### config.mk
export PLATFORM = ihp-sg13g2
export DESIGN_NAME = airi5c_wb_scoreboard
export DESIGN_NICKNAME = d
export VERILOG_FILES = /design/src/rtl/airi5c_wb_scoreboard_pkg.sv /design/src/rtl/airi5c_wb_fifo.sv /design/src/rtl/airi5c_wb_scoreboard_chk.sv /design/src/rtl/airi5c_wb_scoreboard.sv
export SDC_FILE = /design/constraint.sdc
export NUM_CORES = 1
export LEC_CHECK = 0
export BUFFER_PORTS_ARGS = -buffer_cell sg13g2_buf_2
export CAP_MARGIN = 0
export CORE_MARGIN = 17
export CORE_UTILIZATION = 35
export DETAILED_ROUTE_END_ITERATION = 12
export MAX_ROUTING_LAYER = Metal4
export PLACE_DENSITY = 0.59
export SLEW_MARGIN = 20
export SYNTH_ARGS = -nofsm -noshare
export SYNTH_HDL_FRONTEND = slang
export SYNTH_SLANG_ARGS = --single-unit
### constraint.sdc
create_clock -name clk_i -period 6.4 [get_ports clk_i]
set_clock_uncertainty 0.2 [all_clocks]
set_input_delay 1.6 -clock clk_i [delete_from_list [all_inputs] [get_ports clk_i]]
set_output_delay 1.6 -clock clk_i [all_outputs]
set_load 0.05 [all_outputs]
### src/rtl/airi5c_wb_scoreboard_pkg.sv
// Shared widths, result-buffer entry layout and register-mask helper for the writeback scoreboard.
// Optional forwarding (macro AIRI5C_WB_FORWARD_EN) is handled in the top; nothing here depends on it.
package airi5c_wb_scoreboard_pkg;

  localparam int REG_ADDR_WIDTH = 5;
  localparam int XPR_LEN        = 32;
  localparam int WB_FIFO_DEPTH  = 2;
  localparam int WB_ENTRY_WIDTH = 2*XPR_LEN + REG_ADDR_WIDTH + 1;

  typedef struct packed {
    logic [REG_ADDR_WIDTH-1:0] rd;
    logic                      rd64;
    logic [XPR_LEN-1:0]        wd;
    logic [XPR_LEN-1:0]        wd2;
  } wb_entry_t;

  // One-hot mask of rd (and rd+1 mod 32 for a pair); x0 is never tracked.
  function automatic logic [31:0] reg_mask(input logic [REG_ADDR_WIDTH-1:0] rd,
                                           input logic                      rd64);
    logic [31:0]               m;
    logic [REG_ADDR_WIDTH-1:0] rd_hi;
    m        = 32'd0;
    rd_hi    = rd + REG_ADDR_WIDTH'(1);
    m[rd]    = 1'b1;
    if (rd64) begin
      m[rd_hi] = 1'b1;
    end else begin
      m = m;
    end
    m[0]     = 1'b0;
    return m;
  endfunction

endpackage

### src/rtl/airi5c_wb_fifo.sv
// Generic synchronous FIFO with async active-low reset; registered storage, no push-through.
// Push while full is accepted only together with a pop.
module airi5c_wb_fifo #(
  parameter int WIDTH = 8,
  parameter int DEPTH = 2,
  parameter int AW    = 1
) (
  input  logic             clk_i,
  input  logic             rst_ni,
  input  logic             push_i,
  input  logic             pop_i,
  input  logic [WIDTH-1:0] wdata_i,
  output logic [WIDTH-1:0] rdata_o,
  output logic             full_o,
  output logic             empty_o,
  output logic [AW:0]      count_o
);

  logic [WIDTH-1:0] mem [DEPTH];
  logic [AW-1:0]    wr_ptr;
  logic [AW-1:0]    rd_ptr;
  logic [AW:0]      count;
  logic             do_push;
  logic             do_pop;

  assign full_o  = (count == (AW+1)'(DEPTH));
  assign empty_o = (count == (AW+1)'(0));
  assign count_o = count;
  assign rdata_o = mem[rd_ptr];
  assign do_pop  = pop_i && !empty_o;
  assign do_push = push_i && (!full_o || do_pop);

  // Storage, pointers and occupancy; pointers wrap naturally at DEPTH.
  always_ff @(posedge clk_i or negedge rst_ni) begin
    if (!rst_ni) begin
      for (int i = 0; i < DEPTH; i++) begin
        mem[i] <= '0;
      end
      wr_ptr <= '0;
      rd_ptr <= '0;
      count  <= '0;
    end else begin
      if (do_push) begin
        mem[wr_ptr] <= wdata_i;
        wr_ptr      <= wr_ptr + AW'(1);
      end
      if (do_pop) begin
        rd_ptr <= rd_ptr + AW'(1);
      end
      case ({do_push, do_pop})
        2'b10:   count <= count + (AW+1)'(1);
        2'b01:   count <= count - (AW+1)'(1);
        default: count <= count;
      endcase
    end
  end

endmodule

### src/rtl/airi5c_wb_scoreboard_chk.sv
// Simulation checker: the pipeline never writes back while the debug module owns the write port.
module airi5c_wb_scoreboard_chk (
  input logic clk_i,
  input logic rst_ni,
  input logic pipe_wen_i,
  input logic dm_wen_i
);

  a_no_pipe_during_dm: assert property (@(posedge clk_i) disable iff (!rst_ni)
                                        !(pipe_wen_i && dm_wen_i));

endmodule

### src/rtl/airi5c_wb_scoreboard.sv
// Writeback scoreboard: tracks long-latency destinations, buffers their results and drains them
// into free register-file write slots. Define AIRI5C_WB_FORWARD_EN for drain-cycle forwarding.
module airi5c_wb_scoreboard
  import airi5c_wb_scoreboard_pkg::*;
#(
  parameter int FIFO_DEPTH = WB_FIFO_DEPTH,
  parameter int FIFO_AW    = 1
) (
  input  logic                      clk_i,
  input  logic                      rst_ni,
  input  logic                      issue_valid_i,
  input  logic [REG_ADDR_WIDTH-1:0] issue_rd_i,
  input  logic                      issue_rd64_i,
  input  logic [REG_ADDR_WIDTH-1:0] ra1_i,
  input  logic [REG_ADDR_WIDTH-1:0] ra2_i,
  input  logic [REG_ADDR_WIDTH-1:0] ra3_i,
  input  logic [REG_ADDR_WIDTH-1:0] rd_chk_i,
  output logic                      hazard_o,
  input  logic                      lres_valid_i,
  output logic                      lres_ready_o,
  input  logic [REG_ADDR_WIDTH-1:0] lres_rd_i,
  input  logic                      lres_rd64_i,
  input  logic [XPR_LEN-1:0]        lres_wd_i,
  input  logic [XPR_LEN-1:0]        lres_wd2_i,
  input  logic                      pipe_wen_i,
  input  logic [REG_ADDR_WIDTH-1:0] pipe_wa_i,
  input  logic [XPR_LEN-1:0]        pipe_wd_i,
  input  logic                      dm_wen_i,
  output logic                      wen_o,
  output logic [REG_ADDR_WIDTH-1:0] wa_o,
  output logic [XPR_LEN-1:0]        wd_o,
  output logic [XPR_LEN-1:0]        wd2_o,
  output logic                      use_rd64_o,
  output logic                      busy_o
`ifdef AIRI5C_WB_FORWARD_EN
  ,
  output logic                      fwd1_o,
  output logic                      fwd2_o,
  output logic                      fwd3_o,
  output logic [XPR_LEN-1:0]        fwd_data_o,
  output logic [XPR_LEN-1:0]        fwd_data2_o
`endif
);

  wb_entry_t    in_entry;
  wb_entry_t    head;
  logic [FIFO_AW:0] count;
  logic         full;
  logic         empty;
  logic         push;
  logic         drain;
  logic [31:0]  sb;
  logic [31:0]  set_mask;
  logic [31:0]  clr_mask;
  logic [2:0]   fwd;

  assign in_entry     = {lres_rd_i, lres_rd64_i, lres_wd_i, lres_wd2_i};
  assign lres_ready_o = !full;
  assign push         = lres_valid_i && lres_ready_o;
  assign busy_o       = (|sb) || (count != (FIFO_AW+1)'(0));

  airi5c_wb_fifo #(
    .WIDTH(WB_ENTRY_WIDTH),
    .DEPTH(FIFO_DEPTH),
    .AW   (FIFO_AW)
  ) u_fifo (
    .clk_i  (clk_i),
    .rst_ni (rst_ni),
    .push_i (push),
    .pop_i  (drain),
    .wdata_i(in_entry),
    .rdata_o(head),
    .full_o (full),
    .empty_o(empty),
    .count_o(count)
  );

  airi5c_wb_scoreboard_chk u_chk (
    .clk_i     (clk_i),
    .rst_ni    (rst_ni),
    .pipe_wen_i(pipe_wen_i),
    .dm_wen_i  (dm_wen_i)
  );

  // Write-port arbitration: debug, then pipeline, then buffered results.
  always_comb begin
    drain      = 1'b0;
    wen_o      = 1'b0;
    wa_o       = '0;
    wd_o       = '0;
    wd2_o      = '0;
    use_rd64_o = 1'b0;
    if (dm_wen_i) begin
      drain = 1'b0;
    end else if (pipe_wen_i) begin
      wen_o = 1'b1;
      wa_o  = pipe_wa_i;
      wd_o  = pipe_wd_i;
    end else if (!empty) begin
      drain      = 1'b1;
      wen_o      = 1'b1;
      wa_o       = head.rd;
      wd_o       = head.wd;
      wd2_o      = head.wd2;
      use_rd64_o = head.rd64;
    end else begin
      wen_o = 1'b0;
    end
  end

  // Masks of bits being set by issue and cleared by drain this cycle.
  always_comb begin
    set_mask = 32'd0;
    clr_mask = 32'd0;
    if (issue_valid_i) begin
      set_mask = reg_mask(issue_rd_i, issue_rd64_i);
    end else begin
      set_mask = 32'd0;
    end
    if (drain) begin
      clr_mask = reg_mask(head.rd, head.rd64);
    end else begin
      clr_mask = 32'd0;
    end
  end

  // Scoreboard register; a set in the same cycle as a clear wins.
  always_ff @(posedge clk_i or negedge rst_ni) begin
    if (!rst_ni) begin
      sb <= 32'd0;
    end else begin
      sb <= (sb & ~clr_mask) | set_mask;
    end
  end

`ifdef AIRI5C_WB_FORWARD_EN
  // clr_mask bit 0 is always clear, so x0 never forwards.
  assign fwd         = {clr_mask[ra3_i], clr_mask[ra2_i], clr_mask[ra1_i]};
  assign fwd1_o      = fwd[0];
  assign fwd2_o      = fwd[1];
  assign fwd3_o      = fwd[2];
  assign fwd_data_o  = head.wd;
  assign fwd_data2_o = head.wd2;
`else
  assign fwd = 3'b000;
`endif

  assign hazard_o = (sb[ra1_i] && !fwd[0]) || (sb[ra2_i] && !fwd[1]) ||
                    (sb[ra3_i] && !fwd[2]) || sb[rd_chk_i];

endmodule

==> results of run 1 <==
==> path summary, 6_finish.rpt <==
kind	startpoint	to	slack, ps
max reg2reg	u_fifo.count_o[0]$_DFFE_PN0P_	u_fifo.mem[76]$_DFFE_PN0P_	4200
min	u_fifo.wr_ptr$_DFFE_PN0P_	u_fifo.wr_ptr$_DFFE_PN0P_	100
min reg2reg	u_fifo.wr_ptr$_DFFE_PN0P_	u_fifo.wr_ptr$_DFFE_PN0P_	100
max in group asynchronous	rst_ni	u_fifo.mem[54]$_DFFE_PN0P_	3440
min in group asynchronous	rst_ni	u_fifo.mem[74]$_DFFE_PN0P_	1250
max	dm_wen_i	wd_o[2]	1650
==> layout make-up <==
| class | instances | area [um^2] |
|---|---|---|
| Multi-Input combinational cell | 599 | 8120 |
| Clock buffer | 49 | 1500 |
| Fill cell | 3031 | 29000 |
| Clock inverter | 15 | 81.6 |
| Timing Repair Buffer | 306 | 2610 |
| Inverter | 53 | 288 |
| Sequential cell | 175 | 8570 |
==> state kept, by name (all words and copies together) (netlist names) <==
register / cells
u_fifo.count_o: 2
u_fifo.wr_ptr: 1
sb: 31
u_fifo.rd_ptr: 1
u_fifo.mem: 140
==> where the power goes <==
part | total (mW) | internal (mW) | switching (mW)
Sequential | 2.49 | 2.22 | 0.266
Combinational | 1.55 | 0.795 | 0.757
Clock | 1.12 | 0.748 | 0.366
Total | 5.15 | 3.76 | 1.39
==> synthesized netlist by cell type, types with 3 or more instances <==
cell type | number | area share, %
nor4_1 | 17 | 1.0
nand2_1 | 29 | 1.2
nor2b_1 | 54 | 2.8
inv_1 | 53 | 1.6
and3_1 | 4 | 0.29
mux2_1 | 192 | 20
a22oi_1 | 44 | 2.7
nand3_1 | 10 | 0.51
and4_1 | 4 | 0.33
and2_1 | 6 | 0.31
or4_1 | 4 | 0.33
or2_1 | 4 | 0.20
xnor2_1 | 5 | 0.41
nor2_1 | 50 | 2.0
a21oi_1 | 37 | 1.9
a221oi_1 | 5 | 0.41
mux4_1 | 27 | 5.8
buf_1 | 54 | 2.2
nand4_1 | 6 | 0.37
buf_2 | 40 | 2.0
o21ai_1 | 59 | 3.0
nand2b_1 | 12 | 0.61
nor3_1 | 15 | 0.76
dfrbpq_1 | 175 | 48
nand3b_1 | 9 | 0.64
buf_4 | 3 | 0.24
==> metrics by stage <==
step / power [mW] / area (um^2)
3_3_place_gp: 4.04 / 19600
4_1_cts: 5.18 / 21200
3_5_place_dp: 4.05 / 19600
2_1_floorplan: 3.66 / 17800
5_1_grt: 5.40 / 21200
6_report: 5.15 / 21200
==> logic make-up (layout without fill, tap and decap cells) <==
family / Yosys count / in the layout / synth area share [%]
buf+inv: 151 / 423 / 6.24
xor+xnor: 6 / 6 / 0.489
compound gates: 147 / 147 / 8.14
mux: 220 / 220 / 25.5
simple gates: 226 / 226 / 11.5
flops: 175 / 175 / 48.2
==> metal layers <==
metal / routed length [um] / vias to the layer above
Metal5: 0 / -
Metal4: 807 / 0
Metal2: 19500 / 3509
Metal1: - / 3961
Metal3: 18700 / 83
==> critical path, delay by kind of cell <==
family                 cells  cell delay [ps]
AOI/OAI and AO/OA          1               90
buffers and inverters      7              970
and+or+nand+nor            2              290
==> results by group, run 1 <==
Global route
  – Largest net degree at the start of global routing: 17
  – GR peak layer: Metal2
  – Metal4 Use GR: 0%
  – GR Util Metal2: 17.4%
  – First-pass GRT wire length: 58800 um
  – Antenna violations before repair: 0
  – Final global-route overflow total: 0
  – Vias in the first global route: 8425
  – Global Route Usage Sum: 10.3%
  – Grt Metal3 use: 12.9%

Die
  – Die ar.: 67300 um^2
  – N_taps: 0
  – Top-level I/O count: 213
  – Die Ht: 260 um
  – Initial Utilization: 35.5%
  – Die Width: 260 um
  – FP Rows: 59
  – Core area: 50200 um^2

Outcome
  – Failing checks: max-fanout violations
  – Status: finished, violations left

Detailed routing
  – DRC Markers: 0
  – Vias per inst: 6.31
  – DRT Pass-1 Iters: 4
  – DR vias: 7553
  – Post-Route WL: 39000 um
  – Wire per inst: 32.5 um
  – Post-DRT Antenna Nets: 0
  – DRT iter0 DRCs: 360

Clock network
  – Post-CTS Setup Inserts: 0
  – Root buf cell: buf_8
  – CTS Hold Bufs: 0
  – Worst-Skew Late Latency: 370 ps
  – CTS tree: built
  – Count of clock tree sinks: 175
  – H-tree depth: 5
  – Max Buffers Root-to-Sink: 3
  – CTS clock-pin slew for the worst setup and hold paths: 30 ps
  – PostCTS Resize Cnt: 0
  – Num CTS Buffers: 49

Timing
  – Fmax achieved: 210 MHz
  – Max-fanout violation count: 1
  – Final Setup Violations: 0
  – Final setup margin: 1650 ps
  – Pins Over Slew Limit: 0
  – Final hold vios: 0
  – Fin crit period: 4750 ps
  – WHS: 97.6 ps
  – Worst-Margin Slew: 464 ps
  – Unrepaired setup endpoints after global routing: false
  – Normalized max-slew margin: 81.5%
  – Setup TNS Final: 0 ps
  – Final period util: 74.2%

Layout
  – Final core utilization: 42.2%
  – Share of layout cells above drive strength 1: 22.3%
  – Final nets: 1323
  – Non-filler instance count after layout: 1197
  – Most frequent cells in the layout: buf_2 (215), mux2_1 (192), dfrbpq_1 (175)
  – Antenna diodes: 0
  – Most common cell after layout, fill and taps aside: buf_2
  – Area growth, synth to finish: 19.0%

Placement
  – RePlAce Congestion: 0.699
  – Cells after DPL: 1133
  – DP Worst Slack: 1660 ps
  – Post-DP HPWL: 30600 um
  – Port Buffers: 212

Setup path
  – CP Launch Type: primary input
  – Worst Path Arrival: 2950 ps
  – Max FO, Critical Path: 8
  – Critical path capture point type: output port
  – Crit-path slowest cell: buf_1
  – Worst-case reg-to-reg path depth: 7
  – Critical path type: primary input to output port
  – Critical Path RT: 4600 ps
  – CP most frequent cell: buf_1
  – Slowest stage delay, CP: 210 ps
  – CP cell instances: buf_2, nor2_1, and2_1, buf_1, buf_1, buf_1, buf_1, a22oi_1, inv_1, buf_2

Synthesis
  – Avg Inst Size Synth: 19.2 um^2
  – Mapped cell area: 17800 um^2
  – Prevailing post-synth register cell: dfrbpq_1
  – Synthesized net count: 1064
  – Sequential fraction of the synthesis area: 48.2%
  – Post-synth cell types: 33
  – Synthesis Warnings: 1
  – FF+latch count, synth: 175
  – Cells after synthesis: 925

Worst hold path
  – Hold Path Class: flip-flop to flip-flop
  – Hold Path Depth: 1

Job
  – MaxCap Viol Count: 0

Power
  – Max rail drop VDD: 3.89 mV
  – PD cells: 243 nW/um^2
  – Leakage: 1950 nW
Note: power is estimated with default switching activity, not from simulation.
==> inputs of run 2 (changes only) <==
ABC_AREA = 1   (was default)
clock period = 4.6 ns   (was 6.4 ns; I/O delays follow)
==> run 2 against run 1 <==
  * The flow still finishes with violations (max-fanout violations)
  * Largest power group unchanged
  * Critical path type unchanged
  * Design area up 5.3%
  * Wire length is 17% higher
  * Register-to-register slack worse by 1700 ps
  * Total power rose by 32%
  * Critical endpoint is now wd2_o[4]
  * Area after synthesis rose by 4.0%
  * Combinational power rose by 23%
  * Via count grew 35%
==> results by group, run 2 <==
Timing
  – Normalized max-slew margin: 78.8%
  – Final Setup Violations: 0
  – Fin crit period: 3770 ps
  – Setup TNS Final: 0 ps
  – Final hold vios: 0
  – Max-fanout violation count: 1
  – Final setup margin: 835 ps
  – Fmax achieved: 266 MHz
  – Final period util: 81.9%
  – Worst-Margin Slew: 532 ps
  – Unrepaired setup endpoints after global routing: false
  – Pins Over Slew Limit: 0

Placement
  – Port Buffers: 212
  – RePlAce Congestion: 0.691
  – Post-DP HPWL: 36500 um
  – DP Worst Slack: 771 ps
  – Area post-placement: 20700 um^2

Power
  – Max rail drop VDD: 7.26 mV
  – Leakage: 1960 nW
  – Power, Total: 6.83 mW
  – PD cells: 306 nW/um^2

Clock network
  – Worst-Skew Late Latency: 380 ps
  – Root buf cell: buf_8
  – CTS Hold Bufs: 0
  – Num CTS Buffers: 49
  – PostCTS Resize Cnt: 0
  – CTS tree: built
  – Post-CTS Setup Inserts: 0
  – H-tree depth: 5
  – Max Buffers Root-to-Sink: 3
  – CTS clock-pin slew for the worst setup and hold paths: 30 ps
  – Count of clock tree sinks: 175

Worst hold path
  – Hold Path Class: flip-flop to flip-flop

Setup path
  – R2R Path End: sb[13]$_DFF_PN0_
  – Worst Path Arrival: 2420 ps
  – Worst-case reg-to-reg path depth: 9
  – Critical path capture point type: output port
  – Reg2reg setup slack: 2510 ps
  – Worst flop-to-flop path startpoint: u_fifo.rd_ptr$_DFFE_PN0P_
  – Critical path type: primary input to output port
  – CP Launch Type: primary input
  – Critical Path RT: 3250 ps
  – CP Capture Point: wd2_o[4]
  – Max FO, Critical Path: 8
  – CP Launch Point: dm_wen_i

Detailed routing
  – Post-Route WL: 45500 um
  – DRT Pass-1 Iters: 5
  – DRT iter0 DRCs: 448
  – Post-DRT Antenna Nets: 0
  – Wire per inst: 26.1 um
  – DRC Markers: 0
  – Metal4 Wirelength: 1130 um
  – DR vias: 10200
  – Metal2 wire length: 22700 um
  – Vias per inst: 5.86
  – Metal3 wire len: 21700 um

Synthesis
  – Post-synth cell types: 25
  – Simple-Gate Fraction of Synth Area: 29.5%
  – Count leader, synth: nand2_1
  – Largest cells by area after synthesis: dfrbpq_1 (46%), nand2_1 (17%), o21ai_1 (11%)
  – Sequential fraction of the synthesis area: 46.3%
  – Synthesized net count: 1559
  – Xor and xnor fraction of the mapped netlist area: 0.314%
  – FF+latch count, synth: 175
  – Prevailing post-synth register cell: dfrbpq_1
  – Synthesis Warnings: 1
  – Post-synthesis compound-gate area fraction: 15.4%
  – Cell taking the most area after synthesis: dfrbpq_1
  – Largest family of logic cells by synthesized area: simple AND/OR/NAND/NOR gates
  – Top post-synthesis cells by count: nand2_1 (427), o21ai_1 (220), dfrbpq_1 (175), inv_1 (154), nand3_1 (116)
  – Cells after synthesis: 1420
  – Mux contribution to synthesized area: 0%
  – Mapped cell area: 18500 um^2
  – Top cell type's share of synthesized area: 46.3%
  – Avg Inst Size Synth: 13.0 um^2

Layout
  – Share of layout cells above drive strength 1: 16.4%
  – Area of the multi-input gates: 8380 um^2
  – Area growth, synth to finish: 20.5%
  – Filler cells: 3328
  – Most frequent cells in the layout: nand2_1 (427), o21ai_1 (220), buf_2 (213)
  – Sequential cell area: 8570 um^2
  – Most common cell after layout, fill and taps aside: nand2_1
  – Finished Cell Area: 22300 um^2
  – Largest register FFs: 140
  – Largest reg by FF count: u_fifo.mem
  – Final nets: 1872
  – Antenna diodes: 0

Die
  – Initial Utilization: 35.6%
  – N_taps: 0
  – FP Rows: 60
  – Core area: 52000 um^2
  – Die Width: 264 um
  – Die ar.: 69700 um^2
  – Top-level I/O count: 213
  – Die Ht: 264 um

Global route
  – Antenna violations before repair: 0
  – Largest net degree at the start of global routing: 17
  – Final global-route overflow total: 0
  – Vias in the first global route: 10600
  – Global Route Usage Sum: 11.7%
  – First-pass GRT wire length: 69600 um

Outcome
  – Failing checks: max-fanout violations
  – Status: finished, violations left

Job
  – MaxCap Viol Count: 0
## run 2: cell type report
type / instances / area share [%]
timing repair buffer: 349 / 13.1
clock inverter: 15 / 0.366
multi-input combinational: 1002 / 37.5
sequential: 175 / 38.4
inverter: 156 / 3.82
clock buffer: 49 / 6.74
## run 2: metal layers
metal   part of all wire [%]  vias to the layer above  GRT usage, %
Metal5                     0                        -             -
Metal4                   2.5                        0        0.0742
Metal3                    48                      189          14.7
Metal2                    50                     4679          19.6
Metal1                     -                     5356             -
## run 2: worst min path at each step
stage	from	endpoint	slack (ps)	depth (start not counted)
finish	u_fifo.mem[125]$_DFFE_PN0P_	u_fifo.mem[125]$_DFFE_PN0P_	90	2
global route	u_fifo.mem[106]$_DFFE_PN0P_	u_fifo.mem[106]$_DFFE_PN0P_	100	2
CTS	u_fifo.mem[106]$_DFFE_PN0P_	u_fifo.mem[106]$_DFFE_PN0P_	90	2
detailed placement	u_fifo.mem[106]$_DFFE_PN0P_	u_fifo.mem[106]$_DFFE_PN0P_	80	2
global placement	u_fifo.mem[111]$_DFFE_PN0P_	u_fifo.mem[111]$_DFFE_PN0P_	80	2
floorplan	u_fifo.mem[64]$_DFFE_PN0P_	u_fifo.mem[64]$_DFFE_PN0P_	70	2
## run 2: critical path: stages
cell and delay [ps]:
buf_2 70, nor2_1 80, nand2_2 230, buf_2 180, buf_1 100, buf_1 140
buf_1 160, a21oi_1 120, buf_2 170
## run 2: kinds of logic after synthesis
group                  Yosys count
flip-flops                     175
AO/OA/AOI/OAI                  313
AND/OR/NAND/NOR                685
XOR/XNOR                         4
buffers and inverters          243
## run 2: through the flow
step           utilization, %  hold WS [ps]  cells
2_1_floorplan               -          65.7   1420
3_5_place_dp             39.8          78.8   1682
4_1_cts                  42.9          87.1   1746
6_report                 42.9          85.1   1746
3_3_place_gp             39.8          75.3   1682
5_1_grt                  42.9          96.3   1746
## run 2: power breakdown
group	switching [mW]	internal [mW]	total (mW)
Sequential	0.340	3.03	3.37
Combinational	1.26	0.647	1.91
Clock	0.502	1.04	1.55
==> inputs of run 3 (changes only) <==
PLACE_DENSITY = 0.61   (was 0.59)
clock period = 3.1 ns   (was 4.6 ns; I/O delays follow)
==> run 3 against run 2 <==
  * The run still ends with max-fanout violations unresolved
  * Register-to-register slack lost 1400 ps
  * Largest cell class unchanged
  * Via count rose by 1.7%
  * Die area unchanged
  * Sequential power increased by 49%
  * Critical endpoint is now hazard_o
  * Worst hold slack better by 0.54 ps
==> results by group, run 3 (synthesized netlist as in run 2, its figures left out) <==
Clock network
  – Count of clock tree sinks: 175
  – Root buf cell: buf_8
  – Max Buffers Root-to-Sink: 3
  – CTS Hold Bufs: 0
  – Worst-Skew Late Latency: 370 ps
  – PostCTS Resize Cnt: 0
  – H-tree depth: 5
  – CTS clock-pin slew for the worst setup and hold paths: 30 ps
  – Post-CTS Setup Inserts: 0
  – Num CTS Buffers: 49
  – CTS tree: built

Timing
  – Max-fanout violation count: 1
  – Final hold vios: 0
  – Worst-Margin Slew: 364 ps
  – WHS: 85.7 ps
  – Setup TNS Final: 0 ps
  – Fin crit period: 2790 ps
  – Pins Over Slew Limit: 0
  – Final Setup Violations: 0
  – Fmax achieved: 358 MHz
  – Final period util: 90.1%
  – Normalized max-slew margin: 85.5%
  – Final setup margin: 305 ps
  – Unrepaired setup endpoints after global routing: false

Power
  – Combinational share of power: 28.3%
  – Max rail drop VDD: 5.89 mV
  – Leakage: 1950 nW
  – Share of power burned in registers: 49.2%
  – Switch Pwr: 3.16 mW
  – Net switching fraction of the power: 31.0%
  – P_int: 7.02 mW
  – Power, Total: 10.2 mW
  – PD cells: 454 nW/um^2
  – Clock share of power: 22.5%

Layout
  – Share of layout cells above drive strength 1: 16.8%
  – Largest register FFs: 140
  – Most frequent cells in the layout: nand2_1 (427), o21ai_1 (220), buf_2 (220)
  – Filler cells: 3326
  – Final core utilization: 43.1%
  – Non-filler instance count after layout: 1757
  – Final nets: 1883
  – Finished Cell Area: 22400 um^2
  – Area growth, synth to finish: 21.2%
  – Antenna diodes: 0
  – Most common cell after layout, fill and taps aside: nand2_1
  – Largest reg by FF count: u_fifo.mem

Global route
  – Global Route Usage Sum: 11.8%
  – Vias in the first global route: 10600
  – Antenna violations before repair: 0
  – Largest net degree at the start of global routing: 17
  – First-pass GRT wire length: 70000 um
  – Final global-route overflow total: 0

Placement
  – Port Buffers: 212
  – Area post-placement: 20900 um^2
  – DP Worst Slack: 321 ps
  – RePlAce Congestion: 0.691
  – Cells after DPL: 1693
  – Post-DP HPWL: 37000 um

Die
  – FP Rows: 60
  – Core area: 52000 um^2
  – Top-level I/O count: 213
  – Die Width: 264 um
  – Die ar.: 69700 um^2
  – N_taps: 0
  – Initial Utilization: 35.6%
  – Die Ht: 264 um

Detailed routing
  – DR vias: 10400
  – Post-DRT Antenna Nets: 0
  – Vias per inst: 5.92
  – DRT Pass-1 Iters: 4
  – Post-Route WL: 46200 um
  – Wire per inst: 26.3 um
  – DRT iter0 DRCs: 575
  – DRC Markers: 0

Setup path
  – Worst Path Arrival: 1820 ps
  – Critical Path RT: 2120 ps
  – Max FO, Critical Path: 8
  – Critical path capture point type: output port
  – CP Launch Type: primary input
  – Critical path type: primary input to output port

Outcome
  – Failing checks: max-fanout violations
  – Status: finished, violations left

Job
  – MaxCap Viol Count: 0

Worst hold path
  – Hold Path Class: flip-flop to flip-flop
-- run 3: final timing paths --
check / start / endpoint / slack (ps) / cells past startpoint
setup reg to reg: u_fifo.rd_ptr$_DFFE_PN0P_ / sb[15]$_DFF_PN0_ / 1070 / 9
hold / removal: u_fifo.mem[108]$_DFFE_PN0P_ / u_fifo.mem[108]$_DFFE_PN0P_ / 90 / 2
min in group asynchronous: rst_ni / u_fifo.mem[10]$_DFFE_PN0P_ / 480 / 1
hold reg to reg: u_fifo.mem[108]$_DFFE_PN0P_ / u_fifo.mem[108]$_DFFE_PN0P_ / 90 / 2
max in group asynchronous: rst_ni / u_fifo.mem[3]$_DFFE_PN0P_ / 1530 / 4
setup / recovery: ra1_i[2] / hazard_o / 310 / 13
-- run 3: layer usage --
layer / wire length, um / vias up / track usage, %
Metal1: - / 5377 / -
Metal2: 22900 / 4791 / 20.0
Metal3: 21700 / 234 / 14.5
Metal4: 1620 / 0 / 0.0989
Metal5: 0 / - / -
-- run 3: layout make-up --
class / instances / area [um^2] / share of cell area, %
sequential: 175 / 8570 / 38.2
multi-input combinational: 1002 / 8380 / 37.3
timing repair buffer: 360 / 3050 / 13.6
clock buffer: 49 / 1500 / 6.70
inverter: 156 / 853 / 3.80
clock inverter: 15 / 81.6 / 0.364
-- run 3: worst max-delay path, cell delays in order --
cell and delay [ps]:
buf_2 80, inv_1 90, buf_1 180, nand2_1 90
nand3_1 50, nand3_1 80, nand3_1 60, nand2_1 50
nand2_1 30, nand2_1 80, nor2_1 70, nand2_1 60
buf_2 140
-- run 3: power groups by stage --
stage          logic (mW)  registers, mW  clock network, mW
4_1_cts              2.88           5.01               2.31
3_3_place_gp         2.82           5.02                  0
6_report             2.88           5.01               2.29
2_1_floorplan        2.11           4.80                  0
3_5_place_dp         2.86           5.02                  0
5_1_grt              3.22           5.09               2.40
